==> config.mk <==
export PLATFORM = ihp-sg13g2
export DESIGN_NAME = hazard_ctrl
export DESIGN_NICKNAME = d
export VERILOG_FILES = /design/src/rtl/hazard_ctrl_pkg.sv /design/src/rtl/hazard_fwd_unit.sv /design/src/rtl/hazard_ctrl.sv
export SDC_FILE = /design/constraint.sdc
export NUM_CORES = 1
export LEC_CHECK = 0
export BUFFER_PORTS_ARGS = -buffer_cell sg13g2_buf_2
export CAP_MARGIN = 5
export CORE_ASPECT_RATIO = 1.25
export CORE_MARGIN = 20
export CORE_UTILIZATION = 30
export CTS_BUF_LIST = sg13g2_buf_16
export DETAILED_ROUTE_END_ITERATION = 8
export SYNTH_ARGS = -nofsm -noshare
export SYNTH_HDL_FRONTEND = slang
export SYNTH_SLANG_ARGS = --single-unit
==> constraint.sdc <==
create_clock -name clk -period 2.1 [get_ports clk]
set_input_delay 0.315 -clock clk [delete_from_list [all_inputs] [get_ports clk]]
set_output_delay 0.315 -clock clk [all_outputs]
set_load 0.1 [all_outputs]
==> src/rtl/hazard_ctrl_pkg.sv <==
// -----------------------------------------------------------------------------
// hazard_ctrl_pkg
//   Shared definitions for the pipeline hazard controller and its users:
//   - hazard_state_e : controller FSM encodings (RUN / MEM_WAIT)
//   - FWD_REG/FWD_MEM/FWD_WB : EX operand forwarding select codes
//   - INSTR_WIDTH : datapath width of the alu_res muxes driven by fwd_* selects
//   - reg_match() : source/destination compare that never matches register 0
// -----------------------------------------------------------------------------
package hazard_ctrl_pkg;

  localparam int INSTR_WIDTH = 32;
  localparam int REG_W       = 5;

  typedef enum logic [0:0] {
    ST_RUN      = 1'b0,
    ST_MEM_WAIT = 1'b1
  } hazard_state_e;

  localparam logic [1:0] FWD_REG = 2'b00;  // operand from register file
  localparam logic [1:0] FWD_MEM = 2'b01;  // operand from EX_MEM alu_res
  localparam logic [1:0] FWD_WB  = 2'b10;  // operand from write-back value

  // Register 0 is hard-wired zero, so a write to it is never a real producer.
  function automatic logic reg_match(input logic [REG_W-1:0] src,
                                     input logic [REG_W-1:0] dst);
    return (dst != '0) && (src == dst);
  endfunction

endpackage

==> src/rtl/hazard_fwd_unit.sv <==
// -----------------------------------------------------------------------------
// hazard_fwd_unit
//   Purely combinational forwarding-select logic.
//   Inputs : ex_rs/ex_rt (EX sources), id_rs/id_rt (ID compare sources),
//            mem_rd/mem_w_reg_ena/mem_mem_r (MEM producer),
//            wb_rd/wb_w_reg_ena (WB producer)
//   Outputs: fwd_a/fwd_b (EX operand select), fwd_id_a/fwd_id_b (ID compare
//            operand taken from EX_MEM alu_res)
// -----------------------------------------------------------------------------
module hazard_fwd_unit
  import hazard_ctrl_pkg::*;
(
  input  logic [4:0] ex_rs,
  input  logic [4:0] ex_rt,
  input  logic [4:0] id_rs,
  input  logic [4:0] id_rt,
  input  logic [4:0] mem_rd,
  input  logic       mem_w_reg_ena,
  input  logic       mem_mem_r,
  input  logic [4:0] wb_rd,
  input  logic       wb_w_reg_ena,
  output logic [1:0] fwd_a,
  output logic [1:0] fwd_b,
  output logic       fwd_id_a,
  output logic       fwd_id_b
);

  // A load in MEM has no alu_res worth forwarding; its data arrives in WB.
  logic mem_src_ok;
  assign mem_src_ok = mem_w_reg_ena && !mem_mem_r;

  function automatic logic [1:0] ex_sel(input logic [4:0] src,
                                        input logic [4:0] m_rd, input logic m_ok,
                                        input logic [4:0] w_rd, input logic w_ok);
    if (m_ok && reg_match(src, m_rd)) return FWD_MEM;  // youngest producer wins
    if (w_ok && reg_match(src, w_rd)) return FWD_WB;
    return FWD_REG;
  endfunction

  always_comb begin
    fwd_a    = ex_sel(ex_rs, mem_rd, mem_src_ok, wb_rd, wb_w_reg_ena);
    fwd_b    = ex_sel(ex_rt, mem_rd, mem_src_ok, wb_rd, wb_w_reg_ena);
    fwd_id_a = mem_src_ok && reg_match(id_rs, mem_rd);
    fwd_id_b = mem_src_ok && reg_match(id_rt, mem_rd);
  end

endmodule

==> src/rtl/hazard_ctrl.sv <==
// -----------------------------------------------------------------------------
// hazard_ctrl
//   Stall/flush controller for the 5-stage core.
//   Inputs : clk, rst (async, active-high); ID/EX/MEM/WB register ids and
//            write/load flags; id_branch/id_br_taken; dmem_req/dmem_ready.
//   Outputs: stall_* (bank hold) and clear_* (bank bubble) for IF_ID, ID_EX,
//            EX_MEM, MEM_WB plus stall_pc; fwd_a/fwd_b/fwd_id_a/fwd_id_b;
//            stall_cnt (saturating count of stall_pc cycles); mem_err (sticky
//            memory-wait timeout); state_dbg (FSM state for observation).
//   Stall priority: memory wait > load-use > branch operand hazard.
// -----------------------------------------------------------------------------
module hazard_ctrl
  import hazard_ctrl_pkg::*;
#(
  parameter int CNT_W       = 32,
  parameter int TO_W        = 8,
  parameter int MEM_TIMEOUT = 255
) (
  input  logic             clk,
  input  logic             rst,
  input  logic [4:0]       id_rs,
  input  logic [4:0]       id_rt,
  input  logic             id_branch,
  input  logic             id_br_taken,
  input  logic [4:0]       ex_rs,
  input  logic [4:0]       ex_rt,
  input  logic [4:0]       ex_rd,
  input  logic             ex_w_reg_ena,
  input  logic             ex_mem_r,
  input  logic [4:0]       mem_rd,
  input  logic             mem_w_reg_ena,
  input  logic             mem_mem_r,
  input  logic             dmem_req,
  input  logic             dmem_ready,
  input  logic [4:0]       wb_rd,
  input  logic             wb_w_reg_ena,
  output logic             stall_pc,
  output logic             stall_if_id,
  output logic             stall_id_ex,
  output logic             stall_ex_mem,
  output logic             stall_mem_wb,
  output logic             clear_if_id,
  output logic             clear_id_ex,
  output logic             clear_ex_mem,
  output logic             clear_mem_wb,
  output logic [1:0]       fwd_a,
  output logic [1:0]       fwd_b,
  output logic             fwd_id_a,
  output logic             fwd_id_b,
  output logic [CNT_W-1:0] stall_cnt,
  output logic             mem_err,
  output hazard_state_e    state_dbg
);

  // Last wait-cycle index before mem_err fires (unused when MEM_TIMEOUT = 0).
  localparam logic [TO_W-1:0] TO_LAST = TO_W'(MEM_TIMEOUT - 1);

  hazard_state_e    state_q, state_d;
  logic [TO_W-1:0]  to_cnt_q, to_cnt_d;
  logic [CNT_W-1:0] stall_cnt_q, stall_cnt_d;
  logic             mem_err_q, mem_err_d;

  logic [1:0] fwd_a_raw, fwd_b_raw;
  logic       fwd_id_a_raw, fwd_id_b_raw;

  logic mem_stall;   // MEM stage waiting on data memory this cycle
  logic ld_use;      // EX load feeds an ID source
  logic br_haz;      // ID branch compare operand not yet available
  logic id_bubble;   // 1-cycle bubble inserted between ID and EX

  hazard_fwd_unit u_fwd (
    .ex_rs        (ex_rs),
    .ex_rt        (ex_rt),
    .id_rs        (id_rs),
    .id_rt        (id_rt),
    .mem_rd       (mem_rd),
    .mem_w_reg_ena(mem_w_reg_ena),
    .mem_mem_r    (mem_mem_r),
    .wb_rd        (wb_rd),
    .wb_w_reg_ena (wb_w_reg_ena),
    .fwd_a        (fwd_a_raw),
    .fwd_b        (fwd_b_raw),
    .fwd_id_a     (fwd_id_a_raw),
    .fwd_id_b     (fwd_id_b_raw)
  );

  // Next-state and stall/clear decode.
  always_comb begin
    state_d   = state_q;
    mem_stall = 1'b0;
    case (state_q)
      ST_RUN: begin
        mem_stall = dmem_req && !dmem_ready;
        if (mem_stall) state_d = ST_MEM_WAIT;
      end
      ST_MEM_WAIT: begin
        // The access is already in flight; only ready releases it.
        mem_stall = !dmem_ready;
        if (dmem_ready) state_d = ST_RUN;
      end
      default: state_d = ST_RUN;
    endcase

    ld_use = ex_mem_r && (reg_match(id_rs, ex_rd) || reg_match(id_rt, ex_rd));
    // A branch behind a load sees the load twice: first in EX (covered by
    // ld_use), then in MEM via the mem_mem_r term, giving two bubbles.
    br_haz = id_branch &&
             ((ex_w_reg_ena && (reg_match(id_rs, ex_rd) || reg_match(id_rt, ex_rd))) ||
              (mem_mem_r   && (reg_match(id_rs, mem_rd) || reg_match(id_rt, mem_rd))));
    id_bubble = !mem_stall && (ld_use || br_haz);

    stall_pc     = mem_stall || id_bubble;
    stall_if_id  = mem_stall || id_bubble;
    stall_id_ex  = mem_stall;
    stall_ex_mem = mem_stall;
    stall_mem_wb = 1'b0;
    // A stalled branch is re-evaluated later, so it only flushes when free.
    clear_if_id  = !stall_pc && id_branch && id_br_taken;
    clear_id_ex  = id_bubble;
    clear_ex_mem = 1'b0;
    clear_mem_wb = mem_stall;
    fwd_a        = fwd_a_raw;
    fwd_b        = fwd_b_raw;
    fwd_id_a     = fwd_id_a_raw;
    fwd_id_b     = fwd_id_b_raw;

    // Counters and sticky error.
    if (mem_stall) to_cnt_d = (to_cnt_q == '1) ? to_cnt_q : to_cnt_q + TO_W'(1);
    else           to_cnt_d = '0;
    mem_err_d = mem_err_q ||
                ((MEM_TIMEOUT != 0) && mem_stall && (to_cnt_q >= TO_LAST));
    stall_cnt_d = (stall_pc && (stall_cnt_q != '1)) ? stall_cnt_q + CNT_W'(1)
                                                    : stall_cnt_q;

    // Reset forces every control output inactive without waiting for a clock.
    if (rst) begin
      stall_pc     = 1'b0;
      stall_if_id  = 1'b0;
      stall_id_ex  = 1'b0;
      stall_ex_mem = 1'b0;
      clear_if_id  = 1'b0;
      clear_id_ex  = 1'b0;
      clear_mem_wb = 1'b0;
      fwd_a        = FWD_REG;
      fwd_b        = FWD_REG;
      fwd_id_a     = 1'b0;
      fwd_id_b     = 1'b0;
    end
  end

  always_ff @(posedge clk or posedge rst) begin
    if (rst) begin
      state_q     <= ST_RUN;
      to_cnt_q    <= '0;
      stall_cnt_q <= '0;
      mem_err_q   <= 1'b0;
    end else begin
      state_q     <= state_d;
      to_cnt_q    <= to_cnt_d;
      stall_cnt_q <= stall_cnt_d;
      mem_err_q   <= mem_err_d;
    end
  end

  assign stall_cnt = stall_cnt_q;
  assign mem_err   = mem_err_q;
  assign state_dbg = state_q;

endmodule

==> results.yml, run 1 <==
sta:
  fin_crit_sh_pct: 84.3
  tightest_slew_ns: 0.420
  fin_ws_ns: 0.329
  slew_violations: 0
  finalSetupViolCount: 0
  fmax_mhz: 565
  hold_viol: 0
  drv_fanout: 0
  max_slew_margin_pct: 83.2
  worst_clock_skew_ns: 0.00362
  min_period_ns: 1.77
  setup_tns_ns: 0
  rsz0062_at_grt: "no"
cts:
  clkTransAtPathRegs_ns: 0.02
  cts_tree: "built"
  cts_setup_buffers: 0
  root_buffer: "buf_16"
  cts_inserted_buffers: 9
  htree_levels: 3
  ctsResizeCount: 0
  postCtsHoldBufs: 0
  cts_buffer_depth: 2
  cts.sinks: 42
  clkLatencyLatePin_ns: 0.16
place:
  portBuffers: 92
  dp_slack_ns: 0.204
  hpwl_mm: 8.74
  place.gp.congestion: 0.620
layout:
  mostFrequentLayoutCells: "buf_2 (92), xor2_1 (45), dfrbpq_1 (42)"
  final_layout_size_suffix_gt1_share_pct: 30.3
  final_common_cell: "buf_2"
  nets: 441
  diodes: 0
  area_growth_syn_to_layout_pct: 24.9
  num-fill-cells: 1032
power_and_ir_drop:
  peakVddDrop_mv: 3.59
  power_frac_seq_pct: 43.8
  switching_power_mw: 0.943
  internal_power_mw: 2.05
  switching_share_pct: 31.5
  clkPwrFrac_pct: 29.7
  powerDensity_nw_per_um2: 487
  pwr-share-comb_pct: 26.5
  p_leak_nw: 641
global_route:
  grt_max_degree: 9
  overflow: 0
  grt_pass1_vias: 2456
  grt_pass1_wl_mm: 16.3
  grt_antenna_before_repair: 0
  grt_usage_pct: 5.15
synth:
  ys_top_cells_by_area: "dfrbpq_1 (42%), xor2_1 (13%), xnor2_1 (7.7%)"
  ys_ff_latch: 42
  synthCells: 287
  synth.largest_area_cell: "dfrbpq_1"
  yosysWarnings: 1
  avgSynthCellArea_um2: 17.1
  ys.flop_type: "dfrbpq_1"
  ys_types: 30
  yosysSeqAreaShare_pct: 41.9
  syn_area_um2: 4910
  synth_top_area_share_pct: 41.9
detailed_routing:
  wl_per_cell_um: 26.5
  avgViaCountPerCell: 5.65
  drc_errors: 0
  first_pass_iters: 4
  final_antenna_net_count: 0
  wl_mm: 10.6
  initialDrtViolationCount: 111
  via_count: 2253
die:
  die_width_um: 154
  die_h_um: 183
  tap_cells: 0
  coreArea_um2: 16000
  start_util_pct: 30.7
  io-pin-count: 95
  num_rows: 37
  dieArea_um2: 28300
setup_path:
  crit_fanout: 5
  crit_arrival_ns: 1.46
  endpoint_kind: "output port"
  critPathKind: "in2out"
  crit_path_start_kind: "input port"
  required_ns: 1.78
run:
  maxCapViolCount: 0
hold_path:
  hold_class: "reg2reg"
status:
  status: "complete, no violations"
[per-layer routing]
metal	wire [um]	track usage (%)	part of all wire, %	vias to the layer above
Metal3	4940	8.53	47	22
Metal1	-	-	-	1229
Metal4	64	0	0.61	0
Metal5	0	0	0	-
Metal2	5550	12.5	53	1002
[power groups by stage]
| stage | registers, mW | logic [mW] | clock network (mW) |
|---|---|---|---|
| 6_report | 1.31 | 0.792 | 0.888 |
| 5_1_grt | 1.32 | 0.832 | 0.940 |
| 4_1_cts | 1.31 | 0.801 | 0.903 |
| 3_5_place_dp | 1.32 | 0.798 | 0 |
| 3_3_place_gp | 1.31 | 0.793 | 0 |
| 2_1_floorplan | 1.71 | 0.214 | 0 |
[critical path, cell delays in order]
cell	delay (ns)
buf_2	0.09
nor4_1	0.16
nand2b_1	0.10
and3_1	0.11
a221oi_1	0.24
and4_1	0.21
buf_2	0.22
[kinds of logic after synthesis]
group,share of synthesized area (%)
other,0.148
multiplexers,0.739
AO/OA/AOI/OAI,2.81
AND/OR/NAND/NOR,27.2
flip-flops,41.9
XOR/XNOR,21.0
buffers and inverters,6.25
[Yosys cell counts (2+ instances only)]
library cell  instances
nand4_1               7
buf_2                 2
a21oi_1               7
nand2_1              20
buf_1                 6
and3_1                2
nand2b_1              6
nand3_1              14
o21ai_1               5
a221oi_1              2
nor4_1                9
dfrbpq_1             42
nand3b_1              2
buf_4                 3
xor2_1               45
and4_1                7
buf_8                 2
and2_1                2
xnor2_1              26
nor4_2               15
inv_1                20
mux2_1                2
nor3_1               19
nor2_1               16
[stage by stage]
| step | cells | instance area (um2) | utilization [%] | power, mW | hold slack (ns) |
|---|---|---|---|---|---|
| after floorplan | 288 | 4930 | - | 1.92 | 0.262 |
| after detailed placement | 384 | 5690 | 35.6 | 2.12 | 0.277 |
| after global placement | 384 | 5690 | 35.6 | 2.11 | 0.275 |
| after global routing | 399 | 6130 | 38.4 | 3.09 | 0.304 |
| after CTS | 399 | 6130 | 38.4 | 3.01 | 0.284 |
| final | 399 | 6130 | 38.4 | 2.99 | 0.280 |
[cell type report]
cell class                 count  area [um2]  share of cell area [%]
sequential                    42        2060                    33.5
clock inverter                 6        32.7                   0.532
clock buffer                   9         408                    6.65
tie                            2        14.5                   0.237
timing repair buffer         110         965                    15.7
multi-input combinational    210        2550                    41.5
inverter                      20         111                    1.80
[sequential cells by signal, summed over array words and instances (netlist names)]
name	count
mem_err	1
stall_cnt	32
state_dbg	1
to_cnt_q	8
[final timing paths]
kind	slack (ns)	to	cells after the start	start
max in group asynchronous	0.94	stall_cnt[26]	5	rst
min in group asynchronous	0.68	to_cnt_q[2]	3	rst
worst min register to register	0.28	mem_err	2	mem_err
worst max register to register	0.37	stall_cnt[20]	7	stall_cnt[1]
worst max-delay path	0.33	clear_if_id	7	mem_rd[2]
worst min-delay path	0.28	mem_err	2	mem_err
(Power assumes the default switching activity.)
==> run 2, diff against run 1 <==
ABC_AREA = 1   (was not set)
clock period = 1.8 ns   (was 2.1 ns; I/O delays follow)
==> run 2 against run 1 <==
The run now ends with setup timing unresolved. Clock skew shrank 0.00070 ns. Final cell count grew 51%. Non-clock buffer count grew 75. Sequential cell count is the same. Clock-buffer cell count is the same. Setup slack lost 0.45 ns. Global-route usage grew 1.0 points.
==> results.yml, run 2 <==
setup_path:
  critPathLaunch: "stall_cnt[1]"
  rr_endpoint: "stall_cnt[3]"
  r2r_setup_slack_ns: -0.12
  rr_startpoint: "stall_cnt[1]"
  crit_fanout: 3
  crit_path_start_kind: "flip-flop"
  crit_end: "stall_cnt[3]"
  crit_arrival_ns: 1.96
  reg2regPathDepth: 24
  endpoint_kind: "flip-flop"
  required_ns: 1.84
  critPathKind: "reg2reg"
hold_path:
  hold_class: "reg2reg"
synth:
  synthCells: 412
  synth_top_area_share_pct: 37.7
  syn_area_um2: 5460
  netlist_top_cells_count: "nand2_1 (77), inv_1 (52), nand3_1 (44)"
  ys.flop_type: "dfrbpq_1"
  ys_types: 29
  yosysSeqAreaShare_pct: 37.7
  ys_top_cells_by_area: "dfrbpq_1 (38%), nand2_1 (10%), nand3_1 (7.3%)"
  synth.largest_area_cell: "dfrbpq_1"
  ys_ff_latch: 42
  avgSynthCellArea_um2: 13.3
  synth.most_common_cell: "nand2_1"
  yosysWarnings: 1
sta:
  worst_clock_skew_ns: 0.00292
  rsz0062_at_grt: "yes"
  fmax_mhz: 521
  hold_ws_ns: 0.286
  fin_ws_ns: -0.119
  fin_crit_sh_pct: 107
  tightest_slew_ns: 0.279
  hold_viol: 0
  drv_fanout: 0
  finalSetupViolCount: 31
  slew_violations: 0
  min_period_ns: 1.92
  max_slew_margin_pct: 88.9
global_route:
  gr-usage-metal2_pct: 14.8
  metal4_usage_pct: 0
  grt_max_degree: 9
  grt_usage_pct: 6.15
  overflow: 0
  grt_pass1_wl_mm: 21.7
  use_metal3_pct: 10.3
  top_usage_layer: "Metal2"
  grt_antenna_before_repair: 0
  grt_pass1_vias: 3362
cts:
  cts_inserted_buffers: 9
  root_buffer: "buf_16"
  cts_tree: "built"
  htree_levels: 3
  clkLatencyLatePin_ns: 0.16
  clkTransAtPathRegs_ns: 0.02
  cts_buffer_depth: 2
  cts.sinks: 42
layout:
  diodes: 0
  final_common_cell: "buf_2"
  largest_reg_flops: 32
  regArea_um2: 2080
  multi_input_area_um2: 3040
  final_layout_size_suffix_gt1_share_pct: 30.4
  area_growth_syn_to_layout_pct: 40.9
  mostFrequentLayoutCells: "buf_2 (98), nand2_1 (77), buf_1 (72)"
  nets: 642
  fin_area_um2: 7690
  num-fill-cells: 1112
  final_util_pct: 43.3
die:
  dieArea_um2: 30700
  io-pin-count: 95
  die_width_um: 161
  start_util_pct: 30.8
  tap_cells: 0
  coreArea_um2: 17800
  die_h_um: 191
  num_rows: 39
power_and_ir_drop:
  peakVddDrop_mv: 8.39
  p_leak_nw: 674
  powerDensity_nw_per_um2: 398
  finalPower_mw: 3.06
detailed_routing:
  first_pass_iters: 4
  wl_per_cell_um: 22.8
  wl_mm: 13.7
  drc_errors: 0
  avgViaCountPerCell: 5.42
  via_count: 3259
  final_antenna_net_count: 0
  initialDrtViolationCount: 132
status:
  status: "finished with violations"
  violations: "setup timing"
place:
  portBuffers: 92
  dpl_cell_area_um2: 6840
  place.gp.congestion: 0.615
  hpwl_mm: 10.9
run:
  maxCapViolCount: 0
run 2: cell count changes in the layout (fill, tap and decap cells not counted), sizes merged, moves of 7 or more:
cell	before	now
nor3	20	27
buf	119	194
xor2	45	19
nor4	24	4
nor2	16	26
nand2	20	100
nand4	7	18
and4	7	0
nand3	14	44
inv	26	60
run 2: final cells by class:
cell class	instances	share of cell area (%)
Clock buffer	9	5.31
Clock inverter	7	0.495
Inverter	53	3.82
Multi-Input combinational cell	303	39.6
Sequential cell	42	27.0
Tie cell	2	0.189
Timing Repair Buffer	185	23.6
run 2: worst max-delay path, cell delays in order (launching register included):
cell      delay (ns)
dfrbpq_2        0.19
nand3_1         0.10
buf_1           0.08
buf_1           0.06
buf_1           0.08
buf_2           0.08
buf_1           0.06
buf_1           0.06
buf_1           0.06
buf_1           0.07
buf_1           0.06
buf_1           0.06
buf_2           0.07
buf_1           0.07
buf_1           0.07
buf_1           0.07
buf_1           0.07
buf_1           0.06
buf_1           0.06
buf_1           0.06
buf_1           0.06
buf_1           0.07
xnor2_1         0.07
nand3_1         0.08
nand2_1         0.04
run 2: repair_timing:
| action | 4_1_cts | 5_1_grt |
|---|---|---|
| setup buffers | 30 | 8 |
| resized for setup | 8 | 10 |
| hold buffers | 0 | 0 |
| pin swaps | 1 | 14 |
| hold endpoints to repair | 0 | 0 |
| setup endpoints to repair | 29 | 34 |
run 2: worst min path at each step:
| stage | end | start | depth (start not counted) | slack, ns |
|---|---|---|---|---|
| after floorplan | to_cnt_q[6] | to_cnt_q[6] | 2 | 0.27 |
| after global placement | mem_err | mem_err | 1 | 0.28 |
| after detailed placement | mem_err | mem_err | 1 | 0.28 |
| after CTS | mem_err | mem_err | 1 | 0.29 |
| after global routing | mem_err | mem_err | 1 | 0.29 |
| final | mem_err | mem_err | 1 | 0.29 |
run 2: report_power, final:
group / total (mW) / switching, mW / internal (mW)
clock: 1.04 / 0.307 / 0.737
sequential: 1.36 / 0.0228 / 1.34
combinational: 0.657 / 0.435 / 0.222
total: 3.06 / 0.764 / 2.30
run 2: cell families (layout without fill, tap and decap cells):
group,after synthesis,count (layout),share of synthesized area [%]
xor gates and xnor gates,44,44,11.7
other,1,2,0.133
buffers and inverters,66,254,7.87
DFF,42,42,37.7
AOI/OAI and AO/OA,25,25,4.48
and+or+nand+nor,234,234,38.2
run 2: layer usage:
| metal | wire [um] | up-vias |
|---|---|---|
| Metal1 | - | 1751 |
| Metal2 | 6780 | 1441 |
| Metal3 | 6590 | 67 |
| Metal4 | 328 | 0 |
| Metal5 | 0 | - |
run 2: stage by stage:
step,TNS [ns],std cells,setup slack [ns]
floorplan,-6.37,413,-0.225
global placement,-1.09,547,-0.0620
detailed placement,-2.33,547,-0.123
CTS,-0.0283,593,-0.0153
global route,-9.19,601,-0.321
finish,-2.78,601,-0.119
==> run 3, diff against run 2 <==
SETUP_SLACK_MARGIN = 0.3   (was not set)
==> run 3 against run 2 <==
Final area grew 7.9%. Die area is the same. First-iteration DRC count grew 30%. The flow still finishes with violations (setup timing).
==> results.yml, run 3 (same netlist as run 2, synthesis figures left out) <==
status:
  status: "finished with violations"
  violations: "setup timing"
cts:
  clkTransAtPathRegs_ns: 0.02
  cts_tree: "built"
  root_buffer: "buf_16"
  cts_inserted_buffers: 9
  clkLatencyLatePin_ns: 0.16
  htree_levels: 3
  cts.sinks: 42
  cts_buffer_depth: 2
power_and_ir_drop:
  p_leak_nw: 663
  peakVddDrop_mv: 18.2
  powerDensity_nw_per_um2: 381
setup_path:
  crit_family: "simple AND/OR/NAND/NOR gates"
  reg2regPathDepth: 16
  slowest_delay_ns: 0.19
  required_ns: 1.84
  crit_arrival_ns: 1.93
  critPathKind: "reg2reg"
  crit_slowest_cell: "dfrbpq_2"
  cp_num_buf_inv: 3
  crit_chain: "buf_8, nand2_2, nor3_2, nand4_1, nor3_2, buf_2, nand2_2, nor2_2, nand2b_2, nor3_2, nand4_1, buf_2, nor3_2, xor2_1, nand3_1, nand2_2"
  endpoint_kind: "flip-flop"
  rr_endpoint: "stall_cnt[21]"
  crit_path_start_kind: "flip-flop"
  crit_fanout: 3
  critPathMostFrequentCell: "nor3_2"
  r2r_setup_slack_ns: -0.09
  rr_startpoint: "stall_cnt[0]"
place:
  dp.cells: 559
  portBuffers: 92
  hpwl_mm: 11.1
  place.gp.congestion: 0.631
  dp_slack_ns: -0.150
layout:
  nets: 641
  diodes: 0
  largest_reg_flops: 32
  final_cell_count_no_fill: 600
  mostFrequentLayoutCells: "buf_2 (77), buf_1 (66), nand2_1 (56)"
  final_common_cell: "buf_2"
  final_layout_size_suffix_gt1_share_pct: 37.0
  area_growth_syn_to_layout_pct: 52.0
die:
  dieArea_um2: 30700
  die_width_um: 161
  io-pin-count: 95
  die_h_um: 191
  start_util_pct: 30.8
  num_rows: 39
  tap_cells: 0
  coreArea_um2: 17800
sta:
  rsz0062_at_grt: "yes"
  max_slew_margin_pct: 90.7
  min_period_ns: 1.89
  drv_fanout: 0
  fin_ws_ns: -0.0908
  hold_viol: 0
  fin_crit_sh_pct: 105
  tightest_slew_ns: 0.234
  slew_violations: 0
  finalSetupViolCount: 30
  worst_clock_skew_ns: 0.00224
  fmax_mhz: 529
run:
  maxCapViolCount: 0
global_route:
  grt_max_degree: 9
  grt_usage_pct: 6.23
  grt_pass1_wl_mm: 22.0
  overflow: 0
  grt_pass1_vias: 3285
  grt_antenna_before_repair: 0
hold_path:
  worstHoldStart: "dmem_ready"
  hold_class: "in2reg"
  holdPathStages: 2
  min_to: "state_dbg"
detailed_routing:
  final_antenna_net_count: 0
  wl_metal4_um: 376
  via_count: 3293
  avgViaCountPerCell: 5.49
  first_pass_iters: 4
  wl_mm: 14.4
  wl_metal3_mm: 6.17
  initialDrtViolationCount: 171
  wl_metal2_mm: 7.82
  drc_errors: 0
  wl_per_cell_um: 24.0
run 3: changes by cell type in the layout (fill, tap and decap cells not counted), sizes merged:
cell  change
buf       -1
run 3: how the worst max path moves through the flow:
stage | from | depth (start not counted) | endpoint
after global placement | stall_cnt[0] | 17 | stall_cnt[22]
after global routing | stall_cnt[0] | 15 | stall_cnt[22]
after detailed placement | stall_cnt[0] | 17 | stall_cnt[22]
after floorplan | stall_cnt[2] | 14 | stall_cnt[15]
final | stall_cnt[0] | 16 | stall_cnt[21]
after CTS | stall_cnt[0] | 16 | stall_cnt[21]
run 3: stage by stage:
stage | total power, mW | cell area (um2) | hold WS, ns | setup TNS (ns) | utilization, %
6_report | 3.16 | 8300 | 0.259 | -1.67 | 46.8
2_1_floorplan | 1.78 | 5610 | 0.269 | -6.27 | -
3_5_place_dp | 1.99 | 6990 | 0.282 | -1.29 | 39.4
5_1_grt | 3.26 | 8300 | 0.247 | -7.36 | 46.8
3_3_place_gp | 1.98 | 6990 | 0.282 | -0.415 | 39.4
4_1_cts | 3.15 | 8090 | 0.246 | -2.04 | 45.5
run 3: worst register-to-register path: cells and delay by family (launching register included):
kind                   cells  stage delay (ns)
flip-flops                 1             0.19
XOR/XNOR                   1             0.14
AND/OR/NAND/NOR           12             1.15
buffers and inverters      3             0.29
run 3: final cells by class:
cell class	instances	area, um2
Clock buffer	9	408
Clock inverter	7	38.1
Fill cell	1041	9460
Inverter	53	336
Multi-Input combinational cell	303	3180
Sequential cell	42	2080
Tie cell	2	14.5
Timing Repair Buffer	184	2250
run 3: where the power goes:
group / internal [mW] / switching (mW)
clock network: 0.737 / 0.312
logic: 0.300 / 0.453
registers: 1.34 / 0.0224
run 3: per-layer routing:
layer   up-vias  track usage, %  share of wire (%)
Metal5        -               0                  0
Metal2     1479            16.2                 54
Metal3       64            9.47                 43
Metal1     1750               -                  -
Metal4        0           0.134                2.6
run 3: timing repair:
item / CTS / global route
hold buffers: 0 / 0
pin swaps: 38 / 25
gates resized for setup: 63 / 26
setup endpoints to repair: 37 / 41
setup buffers: 19 / 6
